Note: the PDK is modified. The flow below ran on IHP SG13G2 with a modified .lib file, in which the cells' delays, pin capacitances and power were randomly rescaled. The results are therefore not those of the original IHP SG13G2. The other PDK files (.lef, .gds, wire RC) are unchanged.

**config.mk**
```make
export PLATFORM = ihp-sg13g2
export DESIGN_NAME = fifo_read_streamer_flat
export DESIGN_NICKNAME = d
export VERILOG_FILES = /design/src/rtl/fifo_rd_pkg.sv /design/src/rtl/fifo_read_streamer_if.sv /design/src/rtl/rd_skid_buf.sv /design/src/rtl/fifo_read_streamer.sv /design/src/flat_wrapper.sv
export SDC_FILE = /design/constraint.sdc
export NUM_CORES = 1
export LEC_CHECK = 0
export BUFFER_PORTS_ARGS = -buffer_cell sg13g2_buf_2
export CORE_MARGIN = 20
export CORE_UTILIZATION = 45
export DETAILED_ROUTE_END_ITERATION = 10
export GPL_TIMING_DRIVEN = 0
export LIB_FILES = /design/modified/sg13g2_stdcell_typ_1p20V_25C.lib
export PLACE_DENSITY_LB_ADDON = 0.05
export SKIP_CTS_REPAIR_TIMING = 1
export SLEW_MARGIN = 20
export SYNTH_ARGS = -nofsm -noshare
export SYNTH_HDL_FRONTEND = slang
export SYNTH_SLANG_ARGS = --single-unit
```
**constraint.sdc**
```tcl
create_clock -name r_clk -period 1.9 [get_ports r_clk]
set_input_delay 0.285 -clock r_clk [delete_from_list [all_inputs] [get_ports r_clk]]
set_output_delay 0.285 -clock r_clk [all_outputs]
set_load 0.02 [all_outputs]
```
**src/rtl/fifo_rd_pkg.sv**
```systemverilog
`default_nettype none
// +-----------------------------------------------------------------------+
// | fifo_rd_pkg : shared types and constants for the FIFO read streamer   |
// | Revision    : 1.0                                                     |
// +-----------------------------------------------------------------------+
package fifo_rd_pkg;

    typedef enum logic [1:0] {IDLE, RUN, DRAIN} rd_state_t;

    localparam int SKID_DEPTH = 2;
    localparam int RD_LATENCY = 1;

    localparam logic [1:0] ST_IDLE  = IDLE;
    localparam logic [1:0] ST_RUN   = RUN;
    localparam logic [1:0] ST_DRAIN = DRAIN;

endpackage
`default_nettype wire

```
**src/rtl/fifo_read_streamer_if.sv**
```systemverilog
`default_nettype none
// +-----------------------------------------------------------------------+
// | fifo_read_streamer_if : valid/ready word stream                       |
// | Revision              : 1.0                                           |
// +-----------------------------------------------------------------------+
interface fifo_read_streamer_if #(
    parameter int DATA_SIZE = 8
);
    logic                 m_valid;
    logic                 m_ready;
    logic [DATA_SIZE-1:0] m_data;

    modport master (output m_valid, output m_data, input  m_ready);
    modport slave  (input  m_valid, input  m_data, output m_ready);
endinterface
`default_nettype wire

```
**src/rtl/rd_skid_buf.sv**
```systemverilog
`default_nettype none
// +-----------------------------------------------------------------------+
// | rd_skid_buf : 2-entry in-order register FIFO absorbing read latency   |
// | Revision    : 1.0                                                     |
// +-----------------------------------------------------------------------+
module rd_skid_buf
    import fifo_rd_pkg::*;
#(
    parameter int DATA_SIZE = 8
) (
    input  wire logic                 clk,
    input  wire logic                 rst_n,
    input  wire logic                 clr,
    input  wire logic                 wr,
    input  wire logic [DATA_SIZE-1:0] din,
    input  wire logic                 rd,
    output logic      [DATA_SIZE-1:0] dout,
    output logic      [1:0]           occupancy
);

    logic [DATA_SIZE-1:0] mem_q [SKID_DEPTH];
    logic [DATA_SIZE-1:0] mem_d [SKID_DEPTH];
    logic [1:0]           occ_q;
    logic [1:0]           occ_d;

    // Entry 0 is always the head; a pop shifts entry 1 down.
    always_comb begin
        mem_d = mem_q;
        occ_d = occ_q;
        if (clr) begin
            occ_d = 2'd0;
        end else begin
            case ({wr, rd})
                2'b10: begin
                    mem_d[occ_q[0]] = din;
                    occ_d           = occ_q + 2'd1;
                end
                2'b01: begin
                    mem_d[0] = mem_q[1];
                    occ_d    = occ_q - 2'd1;
                end
                2'b11: begin
                    if (occ_q == 2'd1) begin
                        mem_d[0] = din;
                    end else begin
                        mem_d[0] = mem_q[1];
                        mem_d[1] = din;
                    end
                end
                default: ;
            endcase
        end
    end

    always_ff @(posedge clk or negedge rst_n) begin
        if (!rst_n) begin
            for (int i = 0; i < SKID_DEPTH; i++) mem_q[i] <= '0;
            occ_q <= 2'd0;
        end else begin
            mem_q <= mem_d;
            occ_q <= occ_d;
        end
    end

    assign dout      = (occ_q != 2'd0) ? mem_q[0] : '0;
    assign occupancy = occ_q;

    a_no_overflow: assert property (@(posedge clk) disable iff (!rst_n)
        !(wr && !rd && !clr && occ_q == 2'd2));

endmodule
`default_nettype wire

```
**src/rtl/fifo_read_streamer.sv**
```systemverilog
`default_nettype none
// +-----------------------------------------------------------------------+
// | fifo_read_streamer : pops an async FIFO and presents a valid/ready    |
// |                      stream with word and read-error counters         |
// | Revision           : 1.0                                              |
// +-----------------------------------------------------------------------+
module fifo_read_streamer
    import fifo_rd_pkg::*;
#(
    parameter int DATA_SIZE = 8,
    parameter int CNT_W     = 16
) (
    input  wire logic                 r_clk,
    input  wire logic                 rrst_n,
    input  wire logic                 enable,
    input  wire logic                 flush,
    input  wire logic                 fifo_empty,
    output logic                      fifo_r_en,
    input  wire logic [DATA_SIZE-1:0] fifo_rdata,
    input  wire logic                 fifo_rd_err,
    fifo_read_streamer_if.master      m,
    output logic                      busy,
    output logic      [CNT_W-1:0]     word_count,
    output logic      [CNT_W-1:0]     err_count
);

    logic [1:0]            state_q, state_d;
    logic [RD_LATENCY-1:0] inflight_q, inflight_d;
    logic [CNT_W-1:0]      word_count_q, word_count_d;
    logic [CNT_W-1:0]      err_count_q, err_count_d;

    logic [1:0]            occ;
    logic [1:0]            pending;
    logic                  xfer;
    logic                  skid_wr;
    logic [DATA_SIZE-1:0]  skid_dout;

    assign xfer = (occ != 2'd0) && m.m_ready;

    // Credit counts the head leaving this cycle so a full pipe still pops every cycle.
    assign pending   = occ + 2'(inflight_q) - 2'(xfer);
    assign fifo_r_en = (state_q == ST_RUN) && !fifo_empty && !flush && (pending < 2'd2);
    assign skid_wr   = inflight_q[0] && !fifo_rd_err && !flush;

    rd_skid_buf #(
        .DATA_SIZE (DATA_SIZE)
    ) u_skid (
        .clk       (r_clk),
        .rst_n     (rrst_n),
        .clr       (flush),
        .wr        (skid_wr),
        .din       (fifo_rdata),
        .rd        (xfer),
        .dout      (skid_dout),
        .occupancy (occ)
    );

    always_comb begin
        state_d      = state_q;
        inflight_d   = fifo_r_en;
        word_count_d = word_count_q + CNT_W'(xfer);
        err_count_d  = err_count_q;
        if (inflight_q[0] && fifo_rd_err && (err_count_q != '1)) begin
            err_count_d = err_count_q + CNT_W'(1);
        end
        case (state_q)
            ST_IDLE:  if (enable) state_d = ST_RUN;
            ST_RUN:   if (!enable) state_d = ST_DRAIN;
            ST_DRAIN: begin
                if (enable) begin
                    state_d = ST_RUN;
                end else if (occ == 2'd0 && !inflight_q[0]) begin
                    state_d = ST_IDLE;
                end
            end
            default:  state_d = ST_IDLE;
        endcase
    end

    always_ff @(posedge r_clk or negedge rrst_n) begin
        if (!rrst_n) begin
            state_q      <= ST_IDLE;
            inflight_q   <= '0;
            word_count_q <= '0;
            err_count_q  <= '0;
        end else begin
            state_q      <= state_d;
            inflight_q   <= inflight_d;
            word_count_q <= word_count_d;
            err_count_q  <= err_count_d;
        end
    end

    assign m.m_valid  = (occ != 2'd0);
    assign m.m_data   = skid_dout;
    assign busy       = (state_q != ST_IDLE);
    assign word_count = word_count_q;
    assign err_count  = err_count_q;

endmodule
`default_nettype wire

```
**src/flat_wrapper.sv**
```systemverilog
// flat-port wrapper written by rule: the top's interface ports become plain ports
module fifo_read_streamer_flat import fifo_rd_pkg::*;
#(
    parameter int DATA_SIZE = 8,
    parameter int CNT_W     = 16
)
  (r_clk, rrst_n, enable, flush, fifo_empty, fifo_r_en, fifo_rdata, fifo_rd_err, busy, word_count, err_count, m_m_valid, m_m_data, m_m_ready);
  fifo_read_streamer_if #(.DATA_SIZE(DATA_SIZE)) m_i ();
  input  wire logic r_clk;
  input  wire logic rrst_n;
  input  wire logic enable;
  input  wire logic flush;
  input  wire logic fifo_empty;
  output logic fifo_r_en;
  input  wire logic [DATA_SIZE-1:0] fifo_rdata;
  input  wire logic fifo_rd_err;
  output logic busy;
  output logic      [CNT_W-1:0] word_count;
  output logic      [CNT_W-1:0] err_count;
  output wire logic [$bits(m_i.m_valid)-1:0] m_m_valid;
  output wire logic [$bits(m_i.m_data)-1:0] m_m_data;
  input wire logic [$bits(m_i.m_ready)-1:0] m_m_ready;
  assign m_m_valid = m_i.m_valid;
  assign m_m_data = m_i.m_data;
  assign m_i.m_ready = m_m_ready;
  fifo_read_streamer #(.DATA_SIZE(DATA_SIZE), .CNT_W(CNT_W)) u_core (.r_clk(r_clk), .rrst_n(rrst_n), .enable(enable), .flush(flush), .fifo_empty(fifo_empty), .fifo_r_en(fifo_r_en), .fifo_rdata(fifo_rdata), .fifo_rd_err(fifo_rd_err), .m(m_i), .busy(busy), .word_count(word_count), .err_count(err_count));
endmodule
```
**ihp-sg13g2_excerpts/config.mk**
```make
# Excerpt of ihp-sg13g2/config.mk
# The design's config.mk overrides what is set with ?=.
export DONT_USE_CELLS += \
sg13g2_lgcp_1 \
sg13g2_sighold \
sg13g2_slgcp_1 \
sg13g2_dfrbp_2
export IO_PLACER_V ?= Metal2
export IO_PLACER_H ?= Metal3
export CORE_MARGIN ?= 17.5
export PLACE_DENSITY ?= 0.65
export MIN_ROUTING_LAYER    ?= Metal2
export MAX_ROUTING_LAYER    ?= Metal5
```
**ihp-sg13g2_excerpts/tech.lef**
```lef
# Excerpt of ihp-sg13g2/lef/sg13g2_tech.lef
LAYER Metal2
  TYPE ROUTING ;
  DIRECTION VERTICAL ;
  PITCH 0.48 ;
  WIDTH 0.20 ;
END Metal2
LAYER Metal3
  TYPE ROUTING ;
  DIRECTION HORIZONTAL ;
  PITCH 0.42 ;
  WIDTH 0.20 ;
END Metal3
LAYER Metal4
  TYPE ROUTING ;
  DIRECTION VERTICAL ;
  PITCH 0.48 ;
  WIDTH 0.20 ;
END Metal4
LAYER Metal5
  TYPE ROUTING ;
  DIRECTION HORIZONTAL ;
  PITCH 0.42 ;
  WIDTH 0.20 ;
END Metal5
# Excerpt of ihp-sg13g2/lef/sg13g2_stdcell.lef
SITE CoreSite
  CLASS CORE ;
  SIZE 0.48 BY 3.78 ;
END CoreSite
```
**ihp-sg13g2_excerpts/setRC.tcl**
```tcl
# Excerpt of ihp-sg13g2/setRC.tcl
# kohm/um and pF/um, for estimates until the routed wires are extracted.
set_layer_rc -layer Metal2 -resistance 2.53519E-03 -capacitance 1.69121E-04
set_layer_rc -layer Metal3 -resistance 1.54329E-03 -capacitance 1.82832E-04
set_layer_rc -layer Metal4 -resistance 6.31424E-04 -capacitance 1.66454E-04
set_layer_rc -layer Metal5 -resistance 6.84051E-04 -capacitance 8.57431E-05
set_wire_rc -signal -resistance 2.07259E-03 -capacitance 1.73072E-04
set_wire_rc -clock -resistance 2.48603E-03 -capacitance 1.44812E-04
```
**ihp-sg13g2_excerpts/modified/cells.lib**
```liberty
/* modified .lib: these are not the original PDK's values */
/* An excerpt, not the whole library; the values are the modified ones that the flow read. It holds,
   for a selection of cell families, the type with the most total area after synthesis. Some cells
   of the worst setup path after synthesis are included. Some of that path's arcs have their delay
   table, with only the index points near the path's slews and loads. Where several tables fit an
   arc's edges, the slowest sets its delay; tables that set no delay on this path are left out. The
   other tables are samples, cut to their first index points. Everything else is left out. */
/* /design/modified/sg13g2_stdcell_typ_1p20V_25C.lib (modified) */
library (sg13g2_stdcell_typ_1p20V_25C) {
  delay_model : table_lookup;
  capacitive_load_unit (1,pf);
  leakage_power_unit : "1pW";
  time_unit : "1ns";
  voltage_unit : "1V";
  nom_voltage : 1.2;
  power_lut_template (POWER_7x7ds1) {
    variable_1 : input_transition_time;
    variable_2 : total_output_net_capacitance;
  }
  lu_table_template (TIMING_DELAY_7x7ds1) {
    variable_1 : input_net_transition;
    variable_2 : total_output_net_capacitance;
  }
  power_lut_template (passive_POWER_7x1ds1) {
    variable_1 : input_transition_time;
  }
  cell (sg13g2_a21oi_1) {
    area : 9.072;
    cell_leakage_power : 182.018;
    pin (Y) {
      direction : "output";
      function : "!((A1*A2)+B1)";
      max_capacitance : 0.3;
      timing () {
        related_pin : "A1";
        timing_sense : negative_unate;
        timing_type : combinational;
        cell_rise (TIMING_DELAY_7x7ds1) {
          index_1 ("0.0186, 0.0966, 0.174");
          index_2 ("0.001, 0.0234");
          values ( \
            "0.0464411, 0.176916", \
            "0.0719213, 0.20905", \
            "0.0858692, 0.236067" \
          );
        }
      }
    }
    pin (A1) {
      direction : "input";
      capacitance : 0.00259197;
      rise_capacitance : 0.00256789;
      fall_capacitance : 0.00261605;
    }
    pin (A2) {
      direction : "input";
      capacitance : 0.00262256;
      rise_capacitance : 0.00266241;
      fall_capacitance : 0.00258272;
    }
    pin (B1) {
      direction : "input";
      capacitance : 0.00247533;
      rise_capacitance : 0.00253597;
      fall_capacitance : 0.0024147;
    }
  }
  cell (sg13g2_and2_1) {
    area : 9.072;
    cell_leakage_power : 302.742;
    pin (X) {
      direction : "output";
      function : "(A*B)";
      max_capacitance : 0.3;
    }
    pin (A) {
      direction : "input";
      capacitance : 0.00213575;
      rise_capacitance : 0.00213727;
      fall_capacitance : 0.00213422;
    }
    pin (B) {
      direction : "input";
      capacitance : 0.00213034;
      rise_capacitance : 0.00217518;
      fall_capacitance : 0.0020855;
    }
  }
  cell (sg13g2_and4_1) {
    area : 14.5152;
    pin (X) {
      direction : "output";
      function : "(A*B*C*D)";
      max_capacitance : 0.3;
      timing () {
        related_pin : "C";
        timing_sense : positive_unate;
        timing_type : combinational;
        cell_rise (TIMING_DELAY_7x7ds1) {
          index_1 ("0.0186, 0.0966");
          index_2 ("0.001, 0.0234, 0.039");
          values ( \
            "0.206229, 0.332716, 0.401298", \
            "0.249257, 0.376183, 0.445251" \
          );
        }
      }
      timing () {
        related_pin : "D";
        timing_sense : positive_unate;
        timing_type : combinational;
        cell_rise (TIMING_DELAY_7x7ds1) {
          index_1 ("0.0186, 0.0966, 0.174");
          index_2 ("0.001, 0.0234");
          values ( \
            "0.212297, 0.338223", \
            "0.254781, 0.381289", \
            "0.285983, 0.414081" \
          );
        }
      }
    }
    pin (A) {
      direction : "input";
      capacitance : 0.00199061;
      rise_capacitance : 0.00197938;
      fall_capacitance : 0.00200184;
    }
    pin (B) {
      direction : "input";
      capacitance : 0.00209646;
      rise_capacitance : 0.00212542;
      fall_capacitance : 0.0020675;
    }
    pin (C) {
      direction : "input";
      capacitance : 0.0020926;
      rise_capacitance : 0.00212937;
      fall_capacitance : 0.00205582;
    }
    pin (D) {
      direction : "input";
      capacitance : 0.00209929;
      rise_capacitance : 0.00214399;
      fall_capacitance : 0.00205457;
    }
  }
  cell (sg13g2_buf_1) {
    area : 7.2576;
    cell_leakage_power : 156.65;
    pin (X) {
      direction : "output";
      function : "A";
      max_capacitance : 0.3;
    }
    pin (A) {
      direction : "input";
      capacitance : 0.00162964;
      rise_capacitance : 0.00165077;
      fall_capacitance : 0.00160852;
    }
  }
  cell (sg13g2_buf_8) {
    area : 23.5872;
    pin (X) {
      direction : "output";
      function : "A";
      max_capacitance : 2.4;
      timing () {
        related_pin : "A";
        timing_sense : positive_unate;
        timing_type : combinational;
        cell_rise (TIMING_DELAY_7x7ds1) {
          index_1 ("0.0186, 0.0966");
          index_2 ("0.001, 0.1872");
          values ( \
            "0.0514008, 0.118414", \
            "0.0861842, 0.154279" \
          );
        }
      }
    }
    pin (A) {
      direction : "input";
      capacitance : 0.00616736;
      rise_capacitance : 0.00627037;
      fall_capacitance : 0.00606436;
    }
  }
  cell (sg13g2_dfrbpq_1) {
    area : 48.9888;
    cell_leakage_power : 648.355;
    pin (Q) {
      direction : "output";
      function : "IQ";
      max_capacitance : 0.3;
      timing () {
        related_pin : "CLK";
        timing_sense : non_unate;
        timing_type : rising_edge;
        cell_rise (TIMING_DELAY_7x7ds1) {
          index_1 ("0.0186, 0.0966");
          index_2 ("0.0234, 0.039, 0.0648");
          values ( \
            "0.217125, 0.259575, 0.330007", \
            "0.254508, 0.297071, 0.367153" \
          );
        }
      }
    }
    pin (CLK) {
      direction : "input";
      capacitance : 0.00213265;
      rise_capacitance : 0.0022864;
      fall_capacitance : 0.00195328;
      internal_power () {
        rise_power (passive_POWER_7x1ds1) {
          index_1 ("0.0186, 0.0966, 0.174");
          values ( \
            "0.0086165, 0.00831519, 0.00833578" \
          );
        }
      }
    }
    pin (D) {
      direction : "input";
      capacitance : 0.00109311;
      rise_capacitance : 0.00108534;
      fall_capacitance : 0.00110088;
    }
    pin (RESET_B) {
      direction : "input";
      capacitance : 0.00391673;
      rise_capacitance : 0.00392437;
      fall_capacitance : 0.00391035;
    }
    ff (IQ,IQN) {
      clear : "RESET_B'";
      clocked_on : "CLK";
      next_state : "D";
    }
  }
  cell (sg13g2_inv_1) {
    area : 5.4432;
    cell_leakage_power : 123.486;
    pin (Y) {
      direction : "output";
      function : "!(A)";
      max_capacitance : 0.3;
      timing () {
        related_pin : "A";
        timing_sense : negative_unate;
        timing_type : combinational;
        cell_rise (TIMING_DELAY_7x7ds1) {
          index_1 ("0.0186, 0.0966");
          index_2 ("0.001, 0.0234, 0.039");
          values ( \
            "0.0287906, 0.118856, 0.179392", \
            "0.0557668, 0.178331, 0.241279" \
          );
        }
      }
    }
    pin (A) {
      direction : "input";
      capacitance : 0.00212191;
      rise_capacitance : 0.00216021;
      fall_capacitance : 0.00208363;
    }
  }
  cell (sg13g2_mux2_1) {
    area : 18.144;
    cell_leakage_power : 426.166;
    pin (X) {
      direction : "output";
      function : "(!S*A0)+(S*A1)";
      max_capacitance : 0.3;
      timing () {
        related_pin : "S";
        timing_sense : negative_unate;
        timing_type : combinational;
        when : "(A0 * !A1)";
        cell_fall (TIMING_DELAY_7x7ds1) {
          index_1 ("0.0186, 0.0966, 0.174");
          index_2 ("0.001, 0.0234");
          values ( \
            "0.176031, 0.259949", \
            "0.21843, 0.302256", \
            "0.245448, 0.329124" \
          );
        }
      }
      internal_power () {
        related_pin : "S";
        rise_power (POWER_7x7ds1) {
          index_1 ("0.0186, 0.0966");
          index_2 ("0.001, 0.0234, 0.039");
          values ( \
            "0.00980291, 0.010214, 0.0102437", \
            "0.00970426, 0.0100945, 0.0101575" \
          );
        }
      }
    }
    pin (A0) {
      direction : "input";
      capacitance : 0.00216883;
      rise_capacitance : 0.00220195;
      fall_capacitance : 0.0021357;
    }
    pin (A1) {
      direction : "input";
      capacitance : 0.00225;
      rise_capacitance : 0.00228298;
      fall_capacitance : 0.00221701;
    }
    pin (S) {
      direction : "input";
      capacitance : 0.00393924;
      rise_capacitance : 0.00397534;
      fall_capacitance : 0.00390314;
    }
  }
  cell (sg13g2_nand2_1) {
    area : 7.2576;
    cell_leakage_power : 112.119;
    pin (Y) {
      direction : "output";
      function : "!(A*B)";
      max_capacitance : 0.3;
      timing () {
        related_pin : "A";
        timing_sense : negative_unate;
        timing_type : combinational;
        cell_rise (TIMING_DELAY_7x7ds1) {
          index_1 ("0.0186, 0.0966, 0.174");
          index_2 ("0.001, 0.0234");
          values ( \
            "0.0288519, 0.110313", \
            "0.0555061, 0.164482", \
            "0.0688077, 0.207401" \
          );
        }
      }
    }
    pin (A) {
      direction : "input";
      capacitance : 0.00199129;
      rise_capacitance : 0.00202007;
      fall_capacitance : 0.00196251;
    }
    pin (B) {
      direction : "input";
      capacitance : 0.0020549;
      rise_capacitance : 0.00213626;
      fall_capacitance : 0.00197354;
    }
  }
  cell (sg13g2_nor3_1) {
    area : 9.072;
    cell_leakage_power : 200.627;
    pin (Y) {
      direction : "output";
      function : "!(A+B+C)";
      max_capacitance : 0.3;
      timing () {
        related_pin : "A";
        timing_sense : negative_unate;
        timing_type : combinational;
        cell_rise (TIMING_DELAY_7x7ds1) {
          index_1 ("0.0186, 0.0966");
          index_2 ("0.001, 0.0234");
          values ( \
            "0.0967259, 0.347259", \
            "0.128948, 0.38176" \
          );
        }
      }
    }
    pin (A) {
      direction : "input";
      capacitance : 0.00201736;
      rise_capacitance : 0.00198999;
      fall_capacitance : 0.00204472;
    }
    pin (B) {
      direction : "input";
      capacitance : 0.00202491;
      rise_capacitance : 0.00201848;
      fall_capacitance : 0.00203136;
    }
    pin (C) {
      direction : "input";
      capacitance : 0.00194217;
      rise_capacitance : 0.00199404;
      fall_capacitance : 0.0018903;
    }
  }
  cell (sg13g2_o21ai_1) {
    area : 9.072;
    cell_leakage_power : 174.763;
    pin (Y) {
      direction : "output";
      function : "!((A1+A2)*B1)";
      max_capacitance : 0.3;
      timing () {
        related_pin : "A1";
        timing_sense : negative_unate;
        timing_type : combinational;
        cell_rise (TIMING_DELAY_7x7ds1) {
          index_1 ("0.0186, 0.0966");
          index_2 ("0.001, 0.0234");
          values ( \
            "0.0655047, 0.219154", \
            "0.0934413, 0.250911" \
          );
        }
      }
    }
    pin (A1) {
      direction : "input";
      capacitance : 0.00293325;
      rise_capacitance : 0.00301384;
      fall_capacitance : 0.00285266;
    }
    pin (A2) {
      direction : "input";
      capacitance : 0.00290632;
      rise_capacitance : 0.00306896;
      fall_capacitance : 0.00274368;
    }
    pin (B1) {
      direction : "input";
      capacitance : 0.00279238;
      rise_capacitance : 0.00287067;
      fall_capacitance : 0.00271409;
    }
  }
  cell (sg13g2_or2_1) {
    area : 9.072;
    cell_leakage_power : 268.854;
    pin (X) {
      direction : "output";
      function : "(A+B)";
      max_capacitance : 0.3;
      timing () {
        related_pin : "A";
        timing_sense : positive_unate;
        timing_type : combinational;
        cell_rise (TIMING_DELAY_7x7ds1) {
          index_1 ("0.0186, 0.0966");
          index_2 ("0.001, 0.0234");
          values ( \
            "0.0704584, 0.152926", \
            "0.116913, 0.200035" \
          );
        }
      }
    }
    pin (A) {
      direction : "input";
      capacitance : 0.00202437;
      rise_capacitance : 0.00201663;
      fall_capacitance : 0.00203212;
    }
    pin (B) {
      direction : "input";
      capacitance : 0.00188364;
      rise_capacitance : 0.00192615;
      fall_capacitance : 0.00184112;
    }
  }
  cell (sg13g2_xnor2_1) {
    area : 14.5152;
    cell_leakage_power : 529.766;
    pin (Y) {
      direction : "output";
      function : "!(A^B)";
      max_capacitance : 0.3;
      timing () {
        related_pin : "A";
        timing_sense : non_unate;
        timing_type : combinational;
        cell_rise (TIMING_DELAY_7x7ds1) {
          index_1 ("0.0186, 0.0966, 0.174");
          index_2 ("0.001, 0.0234, 0.039");
          values ( \
            "0.0854019, 0.292672, 0.433865", \
            "0.128642, 0.343175, 0.48494", \
            "0.155504, 0.386796, 0.529786" \
          );
        }
      }
      internal_power () {
        related_pin : "B";
        rise_power (POWER_7x7ds1) {
          index_1 ("0.0186, 0.0966, 0.174");
          index_2 ("0.001, 0.0234");
          values ( \
            "0.0081933, 0.00815925", \
            "0.00784599, 0.00800837", \
            "0.00785174, 0.00802273" \
          );
        }
      }
    }
    pin (A) {
      direction : "input";
      capacitance : 0.00483474;
      rise_capacitance : 0.00486328;
      fall_capacitance : 0.0048062;
    }
    pin (B) {
      direction : "input";
      capacitance : 0.00437595;
      rise_capacitance : 0.00439426;
      fall_capacitance : 0.00435763;
    }
  }
}
```
(results with the modified .lib)
# Cells and area after synthesis, for the excerpt's cell types
[synth_cell_usage]
columns = ["cell", "n", "area_um2"]
rows = [
  ["dfrbpq_1", 53, 2596.4],
  ["xnor2_1", 21, 304.8],
  ["mux2_1", 13, 235.9],
  ["a21oi_1", 25, 226.8],
  ["and2_1", 23, 208.7],
  ["nand2_1", 14, 101.6],
  ["o21ai_1", 10, 90.7],
  ["nor3_1", 7, 63.5],
  ["and4_1", 4, 58.1],
  ["buf_1", 8, 58.1],
  ["inv_1", 9, 49.0],
  ["buf_8", 1, 23.6],
  ["or2_1", 2, 18.1],
  ["types not in the excerpt (14)", 55, 591.2],
  ["all cells", 245, 4626.4],
]

# Worst setup path after synthesis, arc by arc
# Ideal clock, no wire load.
[synth_path_start]
kind = "register -> register"
launch_clk_at_ns = 0.0000
[synth_arcs]
columns = ["cell", "arc", "edges", "in_slew_ns", "load_cap_pF", "arc_delay_ns", "t_out_ns"]
rows = [
  ["dfrbpq_1", "CLK -> Q", "rise -> rise", 0.0000, 0.0313, 0.2296, 0.2296],
  ["and4_1", "B -> X", "rise -> rise", 0.1319, 0.0089, 0.3001, 0.5297],
  ["and4_1", "C -> X", "rise -> rise", 0.0951, 0.0063, 0.2783, 0.8080],
  ["buf_8", "A -> X", "rise -> rise", 0.0800, 0.0177, 0.0849, 0.8929],
  ["and4_1", "D -> X", "rise -> rise", 0.0232, 0.0064, 0.2453, 1.1382],
  ["mux2_1", "S -> X", "rise -> fall", 0.0816, 0.0011, 0.2107, 1.3489],
]
[synth_path_end]
arrival_ns = 1.3489
t_required_ns = 1.7775
setup_slack_ns = 0.4286

(results with the modified .lib)
==> out/results.ini <==
[logic_synthesis]
syn_inst = 245
synth-warning-count = 1
synth_comb_area_leader = simple AND/OR/NAND/NOR gates
synth.distinct_cells = 27
synth_xor_area_share_pct = 7.844
synth_area_leaders = dfrbpq_1 56%, xnor2_1 6.6%, mux2_1 5.1%, a21oi_1 4.9%, and2_1 4.5%
ys_seq_area_share_pct = 56.12
yosys.area_share.simple_pct = 17.92
yosysTopAreaCell = dfrbpq_1
syn_area_per_cell_sq_um = 18.88
synth_compound_area_share_pct = 9.288
ys_seq_elements = 53
yosysTopAreaCellShare_pct = 56.12
synthMuxAreaShare_pct = 5.098
synth_nets = 260
synthesis.area_sq_um = 4627

[sta]
period_share_pct = 80.06
fmax_ghz = 0.6574
setup_violations = 0
maxSlewViolCount = 0
max_slew_margin_pct = 82.14
timing.final.ws_setup_ns = 0.3789
final.setup.tns_ns = 0
hold_ws_ns = 0.1941
min_period_ns = 1.521
tightestPinTransition_ns = 0.4478
rsz0062_at_grt = false
finalHoldViolations = 0
drv_fanout = 0
clock_skew_ns = 0.003895

[layout]
fillers = 568
register_area_sq_um = 2596
post-route-util_pct = 54.56
final_area_sq_um = 5405
n_antenna_cell = 0
synthToLayoutAreaGrowth_pct = 16.82
final_cells = 330
multi_input_area_sq_um = 1858
nets = 344
drive_gt1_share_pct = 21.52

[drt]
vias_per_cell = 5.861
drc = 0
metal4_length_um = 34
route.metal3.wl_um = 3967
postRouteAntennaNets = 0
drt_first_pass_iters = 4
vias = 1934
metal2Wirelength_um = 4298
drt_iter0_drc = 100
wl_per_cell_um = 25.15
wl_um = 8301

[floorplan]
die_area_sq_um = 19990
die_w_um = 141.4
rows = 26
boundaryPins = 58
coreArea_sq_um = 9907
start_util_pct = 46.70
die_h_um = 141.4
taps = 0

[pwr]
power_density_nw_per_um2 = 345.6
leakage_nw = 497.4
vdd_drop_max_mv = 3.370
power_mw = 1.868

[outcome]
run_status = completed

[worst_setup_path]
worstPathArrival_ns = 1.60
start_kind = flop
cp.required_ns = 1.97
critPathCaptureType = flop
critPathMaxFanout = 8
reg2reg_depth = 7
worstSetupPathType = flop to flop

[clocking]
clk_latency_ns = 0.20
htreeDepth = 3
cts_buffer_depth = 2
cts_buffers = 9
cts_tree = built
clk_pin_slew_worst_paths_ns = 0.04
cts_num_sinks = 53
cts_root_buffer = buf_4

[place]
dpl.cell_count = 318
place_congestion = 0.5142
dp_slack_ns = 0.3023
port_buffers = 56
hpwl_um = 6331
placed_area_sq_um = 5258

[global_routing]
grt_pass1_vias = 2115
overflow = 0
antenna_found_initial = 0
grt_usage_pct = 5.902
grt_pass1_wl_um = 13120
grt_max_degree = 9

[flow_run]
maxCapViolCount = 0

[hold_path]
hold_class = input pin to flop
hold_depth = 2

## routing by layer
metal   GRT usage [%]  share of wire (%)
Metal2          14.19                 52
Metal5              0                  0
Metal3          9.918                 48
Metal4              0               0.41
## synthesized netlist by cell type
library cell / number
dfrbpq_1: 53
a21oi_1: 25
and2_1: 23
xnor2_1: 21
nand2_1: 14
mux2_1: 13
o21ai_1: 10
inv_1: 9
a22oi_1: 8
buf_1: 8
nand2b_1: 7
nand3_1: 7
nor3_1: 7
and3_1: 6
nand4_1: 5
and4_1: 4
nor2_1: 4
nor4_1: 4
xor2_1: 4
buf_2: 3
a21o_1: 2
nor2b_1: 2
or2_1: 2
and4_2: 1
buf_4: 1
buf_8: 1
or4_1: 1
## cells by family (layout without fill, tap and decap cells)
logic type | Yosys count | in the layout
flip-flops | 53 | 53
AND/OR/NAND/NOR | 87 | 87
buffers and inverters | 22 | 107
XOR/XNOR | 25 | 25
AO/OA/AOI/OAI | 45 | 45
multiplexers | 13 | 13
## placed cells by master (no fill, tap or decap), drive strengths merged
cell    count
and2       23
a21o        2
nor3        7
xnor2      21
nor2        4
nand3       7
nor4        4
or2         2
mux2       13
or4         1
xor2        4
nand2      14
and4        5
nor2b       2
dfrbpq     53
nand2b      7
nand4       5
inv        12
o21ai      10
and3        6
a21oi      25
buf        95
a22oi       8
## flip-flops by register name, indices dropped and copies added (netlist names)
name / count
u_core.err_count: 16
u_core.u_skid.occupancy: 2
u_core.word_count: 16
u_core.u_skid.mem_q: 16
u_core.state_q: 2
u_core.inflight_q: 1
## path summary, 6_finish.rpt
path                                       startpoint                      to  slack [ns]
min in group asynchronous                      rrst_n       u_core.inflight_q        0.37
max in group asynchronous                      rrst_n    u_core.word_count[7]        1.08
min                                            enable       u_core.state_q[1]        0.19
max                        u_core.u_skid.occupancy[0]   u_core.word_count[11]        0.38
min reg2reg                    u_core.u_skid.mem_q[9]  u_core.u_skid.mem_q[9]        0.28
max reg2reg                u_core.u_skid.occupancy[0]   u_core.word_count[11]        0.38
## area by class of cell
cell class / instances / area share, %
sequential: 53 / 48.04
multi-input combinational: 170 / 34.37
timing repair buffer: 73 / 11.68
clock buffer: 9 / 2.417
buffer: 13 / 2.283
inverter: 9 / 0.9063
clock inverter: 3 / 0.3021
## critical path, cell delays in order (launching register included)
cell	delay, ns
dfrbpq_1	0.17
buf_2	0.06
buf_1	0.12
o21ai_1	0.08
buf_2	0.10
nor4_1	0.39
nand4_1	0.26
xnor2_1	0.20
## power by group
part / internal (mW) / switching, mW
combinational: 0.0777 / 0.111
clock: 0.138 / 0.204
sequential: 1.29 / 0.0501
total: 1.50 / 0.365
Note: power is estimated with default switching activity, not from simulation.
